This design was run with a modified .lib file in place of the original IHP SG13G2 PDK's. Gate delays, capacitances and power were changed (see the excerpt below), so these are not the results of the original IHP SG13G2. The PDK's .lef, .gds and wire RC files are unchanged.

File: src/rtl/mem_arbiter.sv
// Shared RAM port arbiter between the icache and dcache sides.
// Dcache normally wins; a starvation counter forces icache in after MAX_DGRANT dcache completions.
module mem_arbiter #(
  parameter int MAX_DGRANT = 4
) (
  input  logic        CLK,
  input  logic        nRST,
  input  logic        iREN,
  input  logic [31:0] iaddr,
  output logic        iwait,
  output logic [31:0] iload,
  input  logic        dREN,
  input  logic        dWEN,
  input  logic [31:0] daddr,
  input  logic [31:0] dstore,
  output logic        dwait,
  output logic [31:0] dload,
  output logic        ramREN,
  output logic        ramWEN,
  output logic [31:0] ramaddr,
  output logic [31:0] ramstore,
  input  logic [31:0] ramload,
  input  logic [1:0]  ramstate,
  output logic [1:0]  gnt
);

  typedef enum logic [1:0] {IDLE, IGRANT, DGRANT} state_t;

  localparam logic [1:0] RS_ACCESS = 2'b10;
  localparam logic [3:0] CMAX      = 4'(MAX_DGRANT);

  state_t     state, state_n;
  logic [3:0] cnt, cnt_n;
  logic       dreq, acc;

  assign dreq  = dREN | dWEN;
  assign acc   = (ramstate == RS_ACCESS);
  assign iload = ramload;
  assign dload = ramload;

  always_ff @(posedge CLK or negedge nRST) begin
    if (!nRST) begin
      state <= IDLE;
      cnt   <= '0;
    end else begin
      state <= state_n;
      cnt   <= cnt_n;
    end
  end

  always_comb begin
    state_n  = state;
    cnt_n    = cnt;
    gnt      = 2'b00;
    ramREN   = 1'b0;
    ramWEN   = 1'b0;
    ramaddr  = '0;
    ramstore = '0;
    iwait    = 1'b1;
    dwait    = 1'b1;
    unique case (state)
      IDLE: begin
        if (dreq && (cnt < CMAX || !iREN)) state_n = DGRANT;
        else if (iREN)                     state_n = IGRANT;
      end
      IGRANT: begin
        gnt     = 2'b01;
        ramREN  = iREN;
        ramaddr = iaddr;
        if (!iREN) state_n = IDLE;
        else if (acc) begin
          iwait   = 1'b0;
          cnt_n   = '0;
          state_n = IDLE;
        end
      end
      DGRANT: begin
        gnt      = 2'b10;
        ramWEN   = dWEN;
        ramREN   = dREN & ~dWEN;
        ramaddr  = daddr;
        ramstore = dstore;
        if (!dreq) state_n = IDLE;
        else if (acc) begin
          dwait   = 1'b0;
          state_n = IDLE;
          // count only completions that made a pending fetch wait
          if (!iREN)            cnt_n = '0;
          else if (cnt < CMAX)  cnt_n = cnt + 4'd1;
        end
      end
      default: state_n = IDLE;
    endcase
  end

endmodule

File: config.mk
export PLATFORM = ihp-sg13g2
export DESIGN_NAME = mem_arbiter
export DESIGN_NICKNAME = d
export VERILOG_FILES = /design/src/rtl/mem_arbiter.sv
export SDC_FILE = /design/constraint.sdc
export NUM_CORES = 1
export LEC_CHECK = 0
export BUFFER_PORTS_ARGS = -buffer_cell sg13g2_buf_2
export CAP_MARGIN = 10
export CELL_PAD_IN_SITES_DETAIL_PLACEMENT = 1
export CELL_PAD_IN_SITES_GLOBAL_PLACEMENT = 1
export CORE_ASPECT_RATIO = 0.7
export CORE_MARGIN = 20
export CORE_UTILIZATION = 16
export CTS_BUF_LIST = sg13g2_buf_4 sg13g2_buf_8
export DETAILED_ROUTE_END_ITERATION = 8
export LIB_FILES = /design/modified/sg13g2_stdcell_typ_1p20V_25C.lib
export PLACE_DENSITY = 0.95
export SLEW_MARGIN = 20
export SYNTH_ARGS = -nofsm -noshare
export SYNTH_HDL_FRONTEND = slang
export SYNTH_SLANG_ARGS = --single-unit
File: constraint.sdc
create_clock -name CLK -period 2.4 [get_ports CLK]
set_clock_uncertainty 0.1 [all_clocks]
set_input_delay 0.48 -clock CLK [delete_from_list [all_inputs] [get_ports CLK]]
set_output_delay 0.48 -clock CLK [all_outputs]
set_load 0.02 [all_outputs]
File: ihp-sg13g2_excerpts/config.mk
# From ihp-sg13g2/config.mk (excerpt)
# A value set with ?= is a default, which the design's own settings replace.
export DONT_USE_CELLS += \
sg13g2_lgcp_1 \
sg13g2_sighold \
sg13g2_slgcp_1 \
sg13g2_dfrbp_2
export IO_PLACER_V ?= Metal2
export IO_PLACER_H ?= Metal3
export MIN_ROUTING_LAYER    ?= Metal2
export MAX_ROUTING_LAYER    ?= Metal5
File: ihp-sg13g2_excerpts/tech.lef
# From ihp-sg13g2/lef/sg13g2_tech.lef (excerpt)
LAYER Metal2
  TYPE ROUTING ;
  DIRECTION VERTICAL ;
  PITCH 0.48 ;
  WIDTH 0.20 ;
END Metal2
LAYER Metal3
  TYPE ROUTING ;
  DIRECTION HORIZONTAL ;
  PITCH 0.42 ;
  WIDTH 0.20 ;
END Metal3
LAYER Metal4
  TYPE ROUTING ;
  DIRECTION VERTICAL ;
  PITCH 0.48 ;
  WIDTH 0.20 ;
END Metal4
LAYER Metal5
  TYPE ROUTING ;
  DIRECTION HORIZONTAL ;
  PITCH 0.42 ;
  WIDTH 0.20 ;
END Metal5
# From ihp-sg13g2/lef/sg13g2_stdcell.lef (excerpt)
SITE CoreSite
  CLASS CORE ;
  SIZE 0.48 BY 3.78 ;
END CoreSite
File: ihp-sg13g2_excerpts/setRC.tcl
# From ihp-sg13g2/setRC.tcl (excerpt)
# Resistance in kohm and capacitance in pF, per um of wire. Final timing uses extracted values instead.
set_layer_rc -layer Metal2 -resistance 2.53519E-03 -capacitance 1.69121E-04
set_layer_rc -layer Metal3 -resistance 1.54329E-03 -capacitance 1.82832E-04
set_layer_rc -layer Metal4 -resistance 6.31424E-04 -capacitance 1.66454E-04
set_layer_rc -layer Metal5 -resistance 6.84051E-04 -capacitance 8.57431E-05
set_wire_rc -signal -resistance 2.07259E-03 -capacitance 1.73072E-04
set_wire_rc -clock -resistance 2.48603E-03 -capacitance 1.44812E-04
File: ihp-sg13g2_excerpts/modified/cells.lib
/* modified .lib: these are not the original PDK's values */
/* Excerpt of the modified library that the flow read. Cells: for some kinds of gate, the type with
   the most instances after synthesis of the first run. Some cells of the worst setup path after
   layout of the first run are included. Delay tables are given for some arcs of that path, cut to
   the rows and columns near its slews and loads. Where several tables fit an arc's edges, the
   slowest sets its delay; tables that set no delay on this path are left out. Further tables are
   examples, with their first few index points only. Other cells, attributes and tables are omitted.
   */
/* /design/modified/sg13g2_stdcell_typ_1p20V_25C.lib (modified) */
library (sg13g2_stdcell_typ_1p20V_25C) {
  delay_model : table_lookup;
  capacitive_load_unit (1,pf);
  leakage_power_unit : "1pW";
  time_unit : "1ns";
  voltage_unit : "1V";
  nom_voltage : 1.2;
  power_lut_template (POWER_7x7ds1) {
    variable_1 : input_transition_time;
    variable_2 : total_output_net_capacitance;
  }
  lu_table_template (TIMING_DELAY_7x7ds1) {
    variable_1 : input_net_transition;
    variable_2 : total_output_net_capacitance;
  }
  cell (sg13g2_a22oi_1) {
    area : 10.8486;
    cell_leakage_power : 179.136;
    pin (Y) {
      direction : "output";
      function : "!((A1*A2)+(B1*B2))";
      timing () {
        related_pin : "B1";
        timing_sense : negative_unate;
        timing_type : combinational;
        when : "(A1 * !A2)";
        cell_fall (TIMING_DELAY_7x7ds1) {
          index_1 ("0.0186, 0.0966, 0.174");
          index_2 ("0.001, 0.0234");
          values ( \
            "0.0683637, 0.23059", \
            "0.113229, 0.295409", \
            "0.140504, 0.350359" \
          );
        }
      }
      internal_power () {
        related_pin : "B2";
        rise_power (POWER_7x7ds1) {
          index_1 ("0.0186, 0.0966, 0.174");
          index_2 ("0.001, 0.0234");
          values ( \
            "0.00247893, 0.00271301", \
            "0.00222526, 0.0024964", \
            "0.00227546, 0.00247781" \
          );
        }
      }
    }
    pin (A1) {
      direction : "input";
      capacitance : 0.00285532;
    }
    pin (A2) {
      direction : "input";
      capacitance : 0.00284803;
    }
    pin (B1) {
      direction : "input";
      capacitance : 0.00279484;
    }
    pin (B2) {
      direction : "input";
      capacitance : 0.00277416;
    }
  }
  cell (sg13g2_and2_1) {
    area : 9.072;
    cell_leakage_power : 181.645;
    pin (X) {
      direction : "output";
      function : "(A*B)";
      timing () {
        related_pin : "A";
        timing_sense : positive_unate;
        timing_type : combinational;
        cell_rise (TIMING_DELAY_7x7ds1) {
          index_1 ("0.0186, 0.0966");
          index_2 ("0.001, 0.0234, 0.039");
          values ( \
            "0.120661, 0.245849, 0.325389", \
            "0.179247, 0.306206, 0.385607" \
          );
        }
      }
      internal_power () {
        related_pin : "B";
        rise_power (POWER_7x7ds1) {
          index_1 ("0.0186, 0.0966");
          index_2 ("0.001, 0.0234, 0.039");
          values ( \
            "0.00826413, 0.00868977, 0.00869226", \
            "0.0080034, 0.00838443, 0.00848631" \
          );
        }
      }
    }
    pin (A) {
      direction : "input";
      capacitance : 0.00231373;
    }
    pin (B) {
      direction : "input";
      capacitance : 0.00230787;
    }
  }
  cell (sg13g2_buf_1) {
    area : 7.2576;
    cell_leakage_power : 124.658;
    pin (X) {
      direction : "output";
      function : "A";
      internal_power () {
        related_pin : "A";
        rise_power (POWER_7x7ds1) {
          index_1 ("0.0186, 0.0966");
          index_2 ("0.001, 0.0234, 0.039");
          values ( \
            "0.00422867, 0.00453207, 0.00452428", \
            "0.00402786, 0.00427654, 0.00433337" \
          );
        }
      }
    }
    pin (A) {
      direction : "input";
      capacitance : 0.00178808;
    }
  }
  cell (sg13g2_buf_2) {
    area : 9.072;
    pin (X) {
      direction : "output";
      function : "A";
      timing () {
        related_pin : "A";
        timing_sense : positive_unate;
        timing_type : combinational;
        cell_rise (TIMING_DELAY_7x7ds1) {
          index_1 ("0.0186, 0.0966, 0.174");
          index_2 ("0.001, 0.0468");
          values ( \
            "0.0891486, 0.200661", \
            "0.148678, 0.26191", \
            "0.187195, 0.302782" \
          );
        }
      }
    }
    pin (A) {
      direction : "input";
      capacitance : 0.00206922;
    }
  }
  cell (sg13g2_buf_4) {
    area : 14.5152;
    pin (X) {
      direction : "output";
      function : "A";
      timing () {
        related_pin : "A";
        timing_sense : positive_unate;
        timing_type : combinational;
        cell_rise (TIMING_DELAY_7x7ds1) {
          index_1 ("0.0966, 0.174");
          index_2 ("0.001, 0.0936");
          values ( \
            "0.178974, 0.301073", \
            "0.22589, 0.351921" \
          );
        }
      }
    }
    pin (A) {
      direction : "input";
      capacitance : 0.0029247;
    }
  }
  cell (sg13g2_dfrbpq_1) {
    area : 48.9888;
    cell_leakage_power : 377.782;
    pin (Q) {
      direction : "output";
      function : "IQ";
      timing () {
        related_pin : "CLK";
        timing_sense : non_unate;
        timing_type : rising_edge;
        cell_rise (TIMING_DELAY_7x7ds1) {
          index_1 ("0.0186, 0.0966, 0.174");
          index_2 ("0.001, 0.0234");
          values ( \
            "0.190701, 0.270298", \
            "0.236537, 0.316836", \
            "0.267853, 0.348005" \
          );
        }
      }
    }
    pin (CLK) {
      direction : "input";
      capacitance : 0.00224344;
    }
    pin (D) {
      direction : "input";
      capacitance : 0.00114989;
    }
    pin (RESET_B) {
      direction : "input";
      capacitance : 0.00412019;
    }
    ff (IQ,IQN) {
      clear : "RESET_B'";
      clocked_on : "CLK";
      next_state : "D";
    }
  }
  cell (sg13g2_inv_1) {
    area : 5.4432;
    cell_leakage_power : 76.2339;
    pin (Y) {
      direction : "output";
      function : "!(A)";
      timing () {
        related_pin : "A";
        timing_sense : negative_unate;
        timing_type : combinational;
        cell_rise (TIMING_DELAY_7x7ds1) {
          index_1 ("0.0966, 0.174, 0.3294");
          index_2 ("0.001, 0.0234, 0.039");
          values ( \
            "0.0732935, 0.234377, 0.317109", \
            "0.0910051, 0.296295, 0.388676", \
            "0.113068, 0.39208, 0.508602" \
          );
        }
      }
    }
    pin (A) {
      direction : "input";
      capacitance : 0.00246601;
    }
  }
  cell (sg13g2_nand3_1) {
    area : 9.072;
    cell_leakage_power : 127.29;
    pin (Y) {
      direction : "output";
      function : "!(A*B*C)";
      timing () {
        related_pin : "A";
        timing_sense : negative_unate;
        timing_type : combinational;
        cell_rise (TIMING_DELAY_7x7ds1) {
          index_1 ("0.0186, 0.0966, 0.174");
          index_2 ("0.001, 0.0234");
          values ( \
            "0.0292052, 0.101901", \
            "0.0561954, 0.1509", \
            "0.0695884, 0.189836" \
          );
        }
      }
    }
    pin (A) {
      direction : "input";
      capacitance : 0.00204464;
    }
    pin (B) {
      direction : "input";
      capacitance : 0.00213674;
    }
    pin (C) {
      direction : "input";
      capacitance : 0.00211521;
    }
  }
  cell (sg13g2_nor2b_1) {
    area : 9.072;
    cell_leakage_power : 104.206;
    pin (Y) {
      direction : "output";
      function : "!(A+!B_N)";
    }
    pin (A) {
      direction : "input";
      capacitance : 0.00242649;
    }
    pin (B_N) {
      direction : "input";
      capacitance : 0.00188072;
    }
  }
  cell (sg13g2_nor2b_2) {
    area : 12.7008;
    pin (Y) {
      direction : "output";
      function : "!(A+!B_N)";
      timing () {
        related_pin : "B_N";
        timing_sense : positive_unate;
        timing_type : combinational;
        cell_rise (TIMING_DELAY_7x7ds1) {
          index_1 ("0.0186, 0.0966, 0.174, 0.3294");
          index_2 ("0.001, 0.0468, 0.078");
          values ( \
            "0.135119, 0.368049, 0.522502", \
            "0.200524, 0.433658, 0.588601", \
            "0.243948, 0.478446, 0.633328", \
            "0.307701, 0.544949, 0.699897" \
          );
        }
      }
    }
    pin (A) {
      direction : "input";
      capacitance : 0.00470747;
    }
    pin (B_N) {
      direction : "input";
      capacitance : 0.00222479;
    }
  }
  cell (sg13g2_o21ai_1) {
    area : 9.072;
    cell_leakage_power : 183.628;
    pin (Y) {
      direction : "output";
      function : "!((A1+A2)*B1)";
      timing () {
        related_pin : "A1";
        timing_sense : negative_unate;
        timing_type : combinational;
        cell_rise (TIMING_DELAY_7x7ds1) {
          index_1 ("0.0186, 0.0966, 0.174");
          index_2 ("0.001, 0.0234, 0.039");
          values ( \
            "0.106946, 0.357803, 0.529574", \
            "0.152557, 0.409651, 0.581875", \
            "0.182214, 0.454024, 0.626878" \
          );
        }
      }
    }
    pin (A1) {
      direction : "input";
      capacitance : 0.0032704;
    }
    pin (A2) {
      direction : "input";
      capacitance : 0.00324038;
    }
    pin (B1) {
      direction : "input";
      capacitance : 0.00311334;
    }
  }
  cell (sg13g2_or2_1) {
    area : 9.072;
    cell_leakage_power : 93.0649;
    pin (X) {
      direction : "output";
      function : "(A+B)";
      timing () {
        related_pin : "A";
        timing_sense : positive_unate;
        timing_type : combinational;
        cell_rise (TIMING_DELAY_7x7ds1) {
          index_1 ("0.0186, 0.0966, 0.174");
          index_2 ("0.001, 0.0234");
          values ( \
            "0.0851137, 0.184735", \
            "0.141231, 0.241642", \
            "0.17742, 0.279145" \
          );
        }
      }
    }
    pin (A) {
      direction : "input";
      capacitance : 0.00190094;
    }
    pin (B) {
      direction : "input";
      capacitance : 0.00176878;
    }
  }
}
# results with the modified .lib
# After elaboration in Yosys (flattened, before gate mapping)
# Cells that the tools add are included.
# word_totals
regBits	6
elab_cells	45
in_bits	135
out_inout_bits	134
# classes
reduce_logical	6
eq_ne	9
n_bitwise	3
addsub	1
n_mux	23
n_lt_le_gt_ge	1
# op_table
cell	count
$pmux 32 s2	1
$mux 32	1
$mux 4	6
$mux 2	5
$ne 2x2->1 const B	4
$pmux 4 s2	1
$mux 1	6
$ne 3x3->1 const B	2
$pmux 2 s3	1
$reduce_and 6->1	1
$add 4x1->4 const B	1
$eq 2x2->1 const B	2
$lt 4x3->1 const B	1
$pmux 2 s2	1
$eq 2x1->1 const B	1
$logic_not 2->1	1
$pmux 1 s2	1
$reduce_bool 2->1	1
$and 1x1->1	1
$logic_and 1x1->1	1
$logic_not 1->1	1
$logic_or 1x1->1	1
$not 1->1	1
$or 1x1->1	1

# Longest topological paths before layout
# Gate-level depths: netlist of the first run.
# depth
ltp_word	6
depth_mapped	6

# Worst setup path before layout of the first run
# No wires, ideal clock.
# synth_timing
path_type	register to output
start	reg state[1]
end	out ramstore[22]
setup_slack_ns	0.583
arrival_time_ns	1.237
path_stages_with_launch	5
cell_sequence	dfrbpq_1 nor2b_2 buf_8 buf_1 and2_1
# synth_via
elab_chain_cells	2
# synth_rtl
item	line	source
from (decl)	32	state_t state, state_n;
from (signal assigned)	46	state <= state_n;
$eq 2x2->1	61	unique case (state)
$mux 32	61	
to (decl)	21	output logic [31:0] ramstore,
# Every way passes these cells.

# Worst setup path after layout of the first run
# layout_timing
start	reg state[0]
end	out ramaddr[13]
# layout_via
elab_chain_cells	2
word_cells_on_any_way	3
classes_between	eq/ne (2); mux (1)
# layout_rtl
item	line	source
$eq 2x2->1 / $eq 2x1->1 (equally long branches)	61	
$pmux 32 s2 *	61	
to (decl)	20	output logic [31:0] ramaddr,
# Mark *: on every way between the ends. The rest lies on a longest branch, timed or not.

# The excerpt's cells in the synthesized netlist of the first run
# synth_cells_by_type
cell	count	total_area_um2
buf_1	66	479.0
and2_1	34	308.4
inv_1	34	185.1
a22oi_1	33	358.0
buf_2	8	72.6
dfrbpq_1	6	293.9
nand3_1	5	45.4
nor2b_1	5	45.4
o21ai_1	3	27.2
buf_4	2	29.0
or2_1	2	18.1
nor2b_2	1	12.7
types not in the excerpt (9)	15	176.0
all cells	214	2050.8

# Worst setup path after layout of the first run, arc by arc
# With extracted wires. A load is pins plus wire; the timer also models wire resistance, so a delay can differ from the table's value at that load.
# layout_launch
path_type	register to output
launch_clk_at_ns	0.2632
# layout_arcs
cell	arc	edge_in_out	wire_delay_in_ns	input_slew_ns	load_pF	cell_delay_ns
dfrbpq_1	CLK->Q	rise->rise	0.0000	0.0486	0.0190	0.2723
nor2b_2	B_N->Y	rise->rise	0.0002	0.1033	0.0184	0.2925
buf_4	A->X	rise->rise	0.0003	0.1624	0.0307	0.2590
buf_2	A->X	rise->rise	0.0003	0.0812	0.0232	0.1914
a22oi_1	B1->Y	rise->fall	0.0005	0.0926	0.0049	0.1426
inv_1	A->Y	fall->rise	0.0000	0.1041	0.0039	0.0964
buf_2	A->X	rise->rise	0.0000	0.0736	0.0256	0.1914
# layout_path_end
arrival_time_ns	1.7105
required_ns	1.8200
setup_slack_ns	0.1095

# results with the modified .lib
==> results.json, run 1 <==
{
  "clk_latency_ps": 260,
  "arrival_ps": 1710,
  "syn_to_final_growth_pct": 65.3,
  "antenna_found_initial": 0,
  "grt_pass1_vias": 1786,
  "fill_cells": 1001,
  "netlist_area_um2": 2050,
  "mappedNetlistNets": 349,
  "fin_crit_sh": 0.954,
  "rows": 24,
  "crit_path_start_kind": "register",
  "min_period_ps": 2290,
  "grt_overflow_total": 0,
  "yosysSeqAreaShare": 0.143,
  "clk_pin_slew_ps": 50,
  "drv_fanout": 0,
  "n_tap_cell": 0,
  "grt_max_degree": 9,
  "setup_viol_count_final": 0,
  "wl_metal2_mm": 5.69,
  "finalSetupTns_ps": 0,
  "first_pass_iters": 4,
  "yosysWarnings": 1,
  "cts_max_level": 1,
  "clockBufferDepth": 2,
  "status": "finished clean",
  "cap_violations": 0,
  "worstReg2RegStart": "state[1]$_DFFE_PN0P_",
  "yosysTopAreaCell": "buf_1",
  "hold_viol": 0,
  "synth_top_cell_area_share": 0.234,
  "die_y_um": 135,
  "cts_num_sinks": 6,
  "cts_buffers": 3,
  "initial_utilization": 0.168,
  "vias": 1686,
  "cp-end-kind": "primary output",
  "place_congestion": 0.620,
  "fmax_mhz": 437,
  "utilization": 0.277,
  "dp_hpwl_mm": 9.93,
  "drive_above_1_share": 0.571,
  "vdd_drop_max_uv": 1780,
  "via_per_inst": 5.02,
  "hp-start": "cnt[0]$_DFFE_PN0P_",
  "cts_tree": "done",
  "postPlaceCellArea_um2": 3160,
  "yosysUniqueCellTypes": 21,
  "io_pins": 269,
  "antenna_cells": 0,
  "dp_cells": 331,
  "initialDrtViolationCount": 69,
  "cp-startpoint": "state[0]$_DFFE_PN0P_",
  "maxSlewHeadroom": 0.855,
  "hp-class": "reg2reg",
  "tightestPinTransition_ps": 364,
  "cp.required_ps": 1820,
  "p_leak_nw": 418,
  "drc_errors": 0,
  "path_max_fanout": 7,
  "root_buffer": "buf_4",
  "routedWlPerCell_um": 32.4,
  "metal4WireLength_um": 100,
  "drv_slew": 0,
  "grt_pass1_wl_mm": 15.1,
  "ant_nets": 0,
  "netlist_instances": 214,
  "rsz0062_at_grt": "yes",
  "dieWidth_um": 175,
  "total_power_mw": 0.449,
  "die_area_um2": 23600,
  "fin_cells": 336,
  "port_buffers": 172,
  "core_area_um2": 12200,
  "worstSetupPathType": "reg2out",
  "power.density_nw_per_um2": 132,
  "metal3_length_mm": 5.08,
  "yosys_most_used_dff": "dfrbpq_1",
  "nets": 473,
  "design_area_um2": 3390,
  "synth-seq-cells": 6,
  "routed_wl_mm": 10.9,
  "synthTopCellsByArea": "buf_1 23%, a22oi_1 17%, and2_1 15%, dfrbpq_1 14%, inv_1 9.0%",
  "yosysMostFrequentCell": "buf_1",
  "synth_common_cells": "66 x buf_1, 34 x and2_1, 34 x inv_1",
  "ctsHoldBuffers": 0,
  "grtUsageTotal": 0.0588,
  "highest_layer": "Metal4",
  "avgSynthCellArea_um2": 9.59
}
[through the flow]
| step | hold slack [ps] | setup WS [ps] |
|---|---|---|
| floorplan | 215 | 583 |
| global placement | 231 | 324 |
| detailed placement | 263 | 155 |
| CTS | 278 | -8.15 |
| global route | 303 | -57.9 |
| finish | 277 | 109 |
[flip-flops by register name, summed over array words and instances (netlist names)]
signal and cells:
cnt 4, state 2
[metal layers]
layer   up-vias  GRT usage
Metal5        -          0
Metal4        0   0.000987
Metal3       37     0.0958
Metal2      780      0.145
Metal1      869          -
[cells in the final DEF, fill, tap and decap left out]
master and instances:
or2_1 2, nor2_1 2, nand2_1 3, buf_8 9, nand4_1 1, inv_1 32, inv_2 2, nand2b_1 2
buf_2 171, o21ai_1 3, dfrbpq_1 5, and2_1 34, nor2b_1 4, buf_1 13, buf_4 7, nor2b_2 2
a22oi_1 33, a221oi_1 2, a21oi_1 1, dfrbpq_2 1, and3_1 1, nand3_1 5, nand3b_1 1
[final cells by class]
class,count,area [um2],area share
Clock buffer,3,43.5,0.0128
Inverter,34,189,0.0556
Multi-Input combinational cell,96,949,0.280
Sequential cell,6,296,0.0872
Timing Repair Buffer,197,1920,0.565
[final timing paths]
path                       cells after the start  slack, ps                   end
max                                            6        110           ramaddr[13]
min reg2reg                                    2        280    cnt[0]$_DFFE_PN0P_
max reg2reg                                    6        310    cnt[1]$_DFFE_PN0P_
max in group asynchronous                      1       1740    cnt[1]$_DFFE_PN0P_
min                                            2        280    cnt[0]$_DFFE_PN0P_
min in group asynchronous                      1        430  state[1]$_DFFE_PN0P_
[cells by family (layout without fill, tap and decap cells)]
family	Yosys count	in the layout	synth area share
compound gates	39	39	0.206
buf+inv	112	234	0.396
flops	6	6	0.143
simple gates	57	57	0.254
[timing repair]
item | CTS | global route
pin swaps | 0 | 2
endpoints found under the setup margin | 24 | 56
setup buffers | 0 | 2
endpoints found under the hold margin | 0 | 0
gates resized for setup | 5 | 24
[worst max-delay path, cell delays in order, from the launching register on]
cell      delay (ps)
dfrbpq_1         270
nor2b_2          290
buf_4            260
buf_2            190
a22oi_1          140
inv_1            100
buf_2            190
[where the power goes]
group	switching [mW]	internal, mW
Combinational	0.163	0.131
Clock	0.0209	0.0335
Sequential	0.00321	0.0969
(Power assumes the default switching activity.)
==> run 2: changes to the inputs <==
Settings changed: CELL_PAD_IN_SITES_GLOBAL_PLACEMENT 1 to 2, CORE_UTILIZATION 16 to 11.
# results with the modified .lib
==> results.json, run 2 (synthesized netlist as in run 1, its figures left out) <==
{
  "setup_viol_count_final": 0,
  "critical_path_buf_inv_count": 4,
  "ant_nets": 0,
  "fin_crit_sh": 0.995,
  "port_buffers": 172,
  "vias": 1697,
  "utilization": 0.186,
  "status": "finished clean",
  "holdPathStages": 2,
  "io_pins": 269,
  "grt_overflow_total": 0,
  "max_stage_delay_ps": 270,
  "core_area_um2": 17800,
  "largest_register": "cnt",
  "drc_errors": 0,
  "metal4WireLength_um": 217,
  "path_max_fanout": 8,
  "dp_hpwl_mm": 10.5,
  "die_y_um": 154,
  "highest_layer": "Metal4",
  "grt_max_degree": 9,
  "root_buffer": "buf_8",
  "cpMostUsedCell": "buf_1",
  "routedWlPerCell_um": 34.1,
  "via_per_inst": 5.02,
  "ctsHoldBuffers": 0,
  "finalSetupTns_ps": 0,
  "rr_endpoint": "cnt[1]$_DFFE_PN0P_",
  "antenna_found_initial": 0,
  "clk_pin_slew_ps": 40,
  "min_period_ps": 2390,
  "place_congestion": 0.617,
  "final_cell_mix": "181 x buf_2, 34 x inv_1, 34 x and2_1",
  "reg2reg_slack_ps": 130,
  "cts_max_level": 1,
  "hold_end": "cnt[3]$_DFFE_PN0P_",
  "reg2reg_depth": 8,
  "postPlaceCellArea_um2": 3140,
  "maxSlewHeadroom": 0.857,
  "mostFrequentLayoutCell": "buf_2",
  "metal3_length_mm": 4.81,
  "power.density_nw_per_um2": 144,
  "drv_fanout": 0,
  "hold_viol": 0,
  "crit_path_cell_trace": "nor2b_2 > buf_1 > buf_8 > buf_1 > and2_1 > buf_2",
  "setup_slack_ps": 12.8,
  "cp_slowest_cell": "dfrbpq_1",
  "drive_above_1_share": 0.559,
  "path_delay_family": "buffers and inverters",
  "worstSetupPathType": "reg2out",
  "vdd_drop_max_uv": 1760,
  "design_area_um2": 3320,
  "syn_to_final_growth_pct": 62.0,
  "fmax_mhz": 419,
  "grtUsageTotal": 0.0466,
  "post-place-ws_ps": 114,
  "crit_path_start_kind": "register",
  "cp.required_ps": 1820,
  "clk_latency_ps": 200,
  "p_leak_nw": 671,
  "routed_wl_mm": 11.5,
  "wl_metal2_mm": 6.49,
  "largest_register_ffs": 4,
  "grt_pass1_vias": 1812,
  "hp-start": "cnt[3]$_DFFE_PN0P_",
  "clockBufferDepth": 2,
  "cap_violations": 0,
  "drv_slew": 0,
  "cp-end-kind": "primary output",
  "tightestPinTransition_ps": 359,
  "reg.largest.list": "cnt: 4 flops, state: 2 flops",
  "rows": 29,
  "grt_pass1_wl_mm": 15.9,
  "cts_buffers": 3,
  "first_pass_iters": 4,
  "total_power_mw": 0.480,
  "nets": 475,
  "initialDrtViolationCount": 92,
  "arrival_ps": 1810,
  "die_area_um2": 31400,
  "worstReg2RegStart": "state[1]$_DFFE_PN0P_",
  "initial_utilization": 0.115,
  "n_tap_cell": 0,
  "dieWidth_um": 203,
  "antenna_cells": 0,
  "hp-class": "reg2reg",
  "cts_num_sinks": 6,
  "cts_tree": "done"
}
run 2: worst register-to-register path, stage delays in order, from the launching register on:
cell	delay [ps]
dfrbpq_1	270
nor2b_2	260
buf_1	240
buf_1	180
buf_1	130
buf_1	130
nand4_1	300
and3_1	330
a221oi_1	140
run 2: report_power, final:
group,total [mW],internal [mW],switching (mW)
clock network,0.0963,0.0676,0.0281
logic,0.284,0.121,0.162
registers,0.0999,0.0968,0.00316
total,0.480,0.286,0.194
run 2: layout make-up:
class                   instances  area [um2]
fillers                      1454       14500
repair buffers                199        1830
flip-flops and latches          6         294
clock buffers                   3        70.8
multi-input cells              96         945
inverters                      34         185
run 2: what timing repair did:
action | CTS | global route
endpoints found under the setup margin | 35 | 45
resized for setup | 4 | 12
setup buffers | 2 | 5
run 2: per-stage QoR:
stage / hold WS [ps] / cells
after global routing: 286 / 338
after detailed placement: 250 / 328
after floorplan: 215 / 214
final: 263 / 338
after global placement: 234 / 328
after CTS: 261 / 333
run 2: routing by layer:
layer   vias to the layer above  track usage
Metal2                      795        0.124
Metal5                        -            0
Metal3                       27       0.0685
Metal4                        0     0.000427
Metal1                      875            -
run 2: how the worst max path moves through the flow:
stage | from | end | cells past startpoint | slack (ps)
5_1_grt | state[1]$_DFFE_PN0P_ | ramstore[21] | 6 | -110
4_1_cts | state[1]$_DFFE_PN0P_ | ramstore[10] | 5 | 4
2_1_floorplan | state[1]$_DFFE_PN0P_ | ramstore[22] | 4 | 580
3_3_place_gp | state[1]$_DFFE_PN0P_ | ramaddr[2] | 6 | 250
6_report | state[1]$_DFFE_PN0P_ | ramstore[12] | 6 | 10
3_5_place_dp | state[1]$_DFFE_PN0P_ | ramaddr[0] | 6 | 110
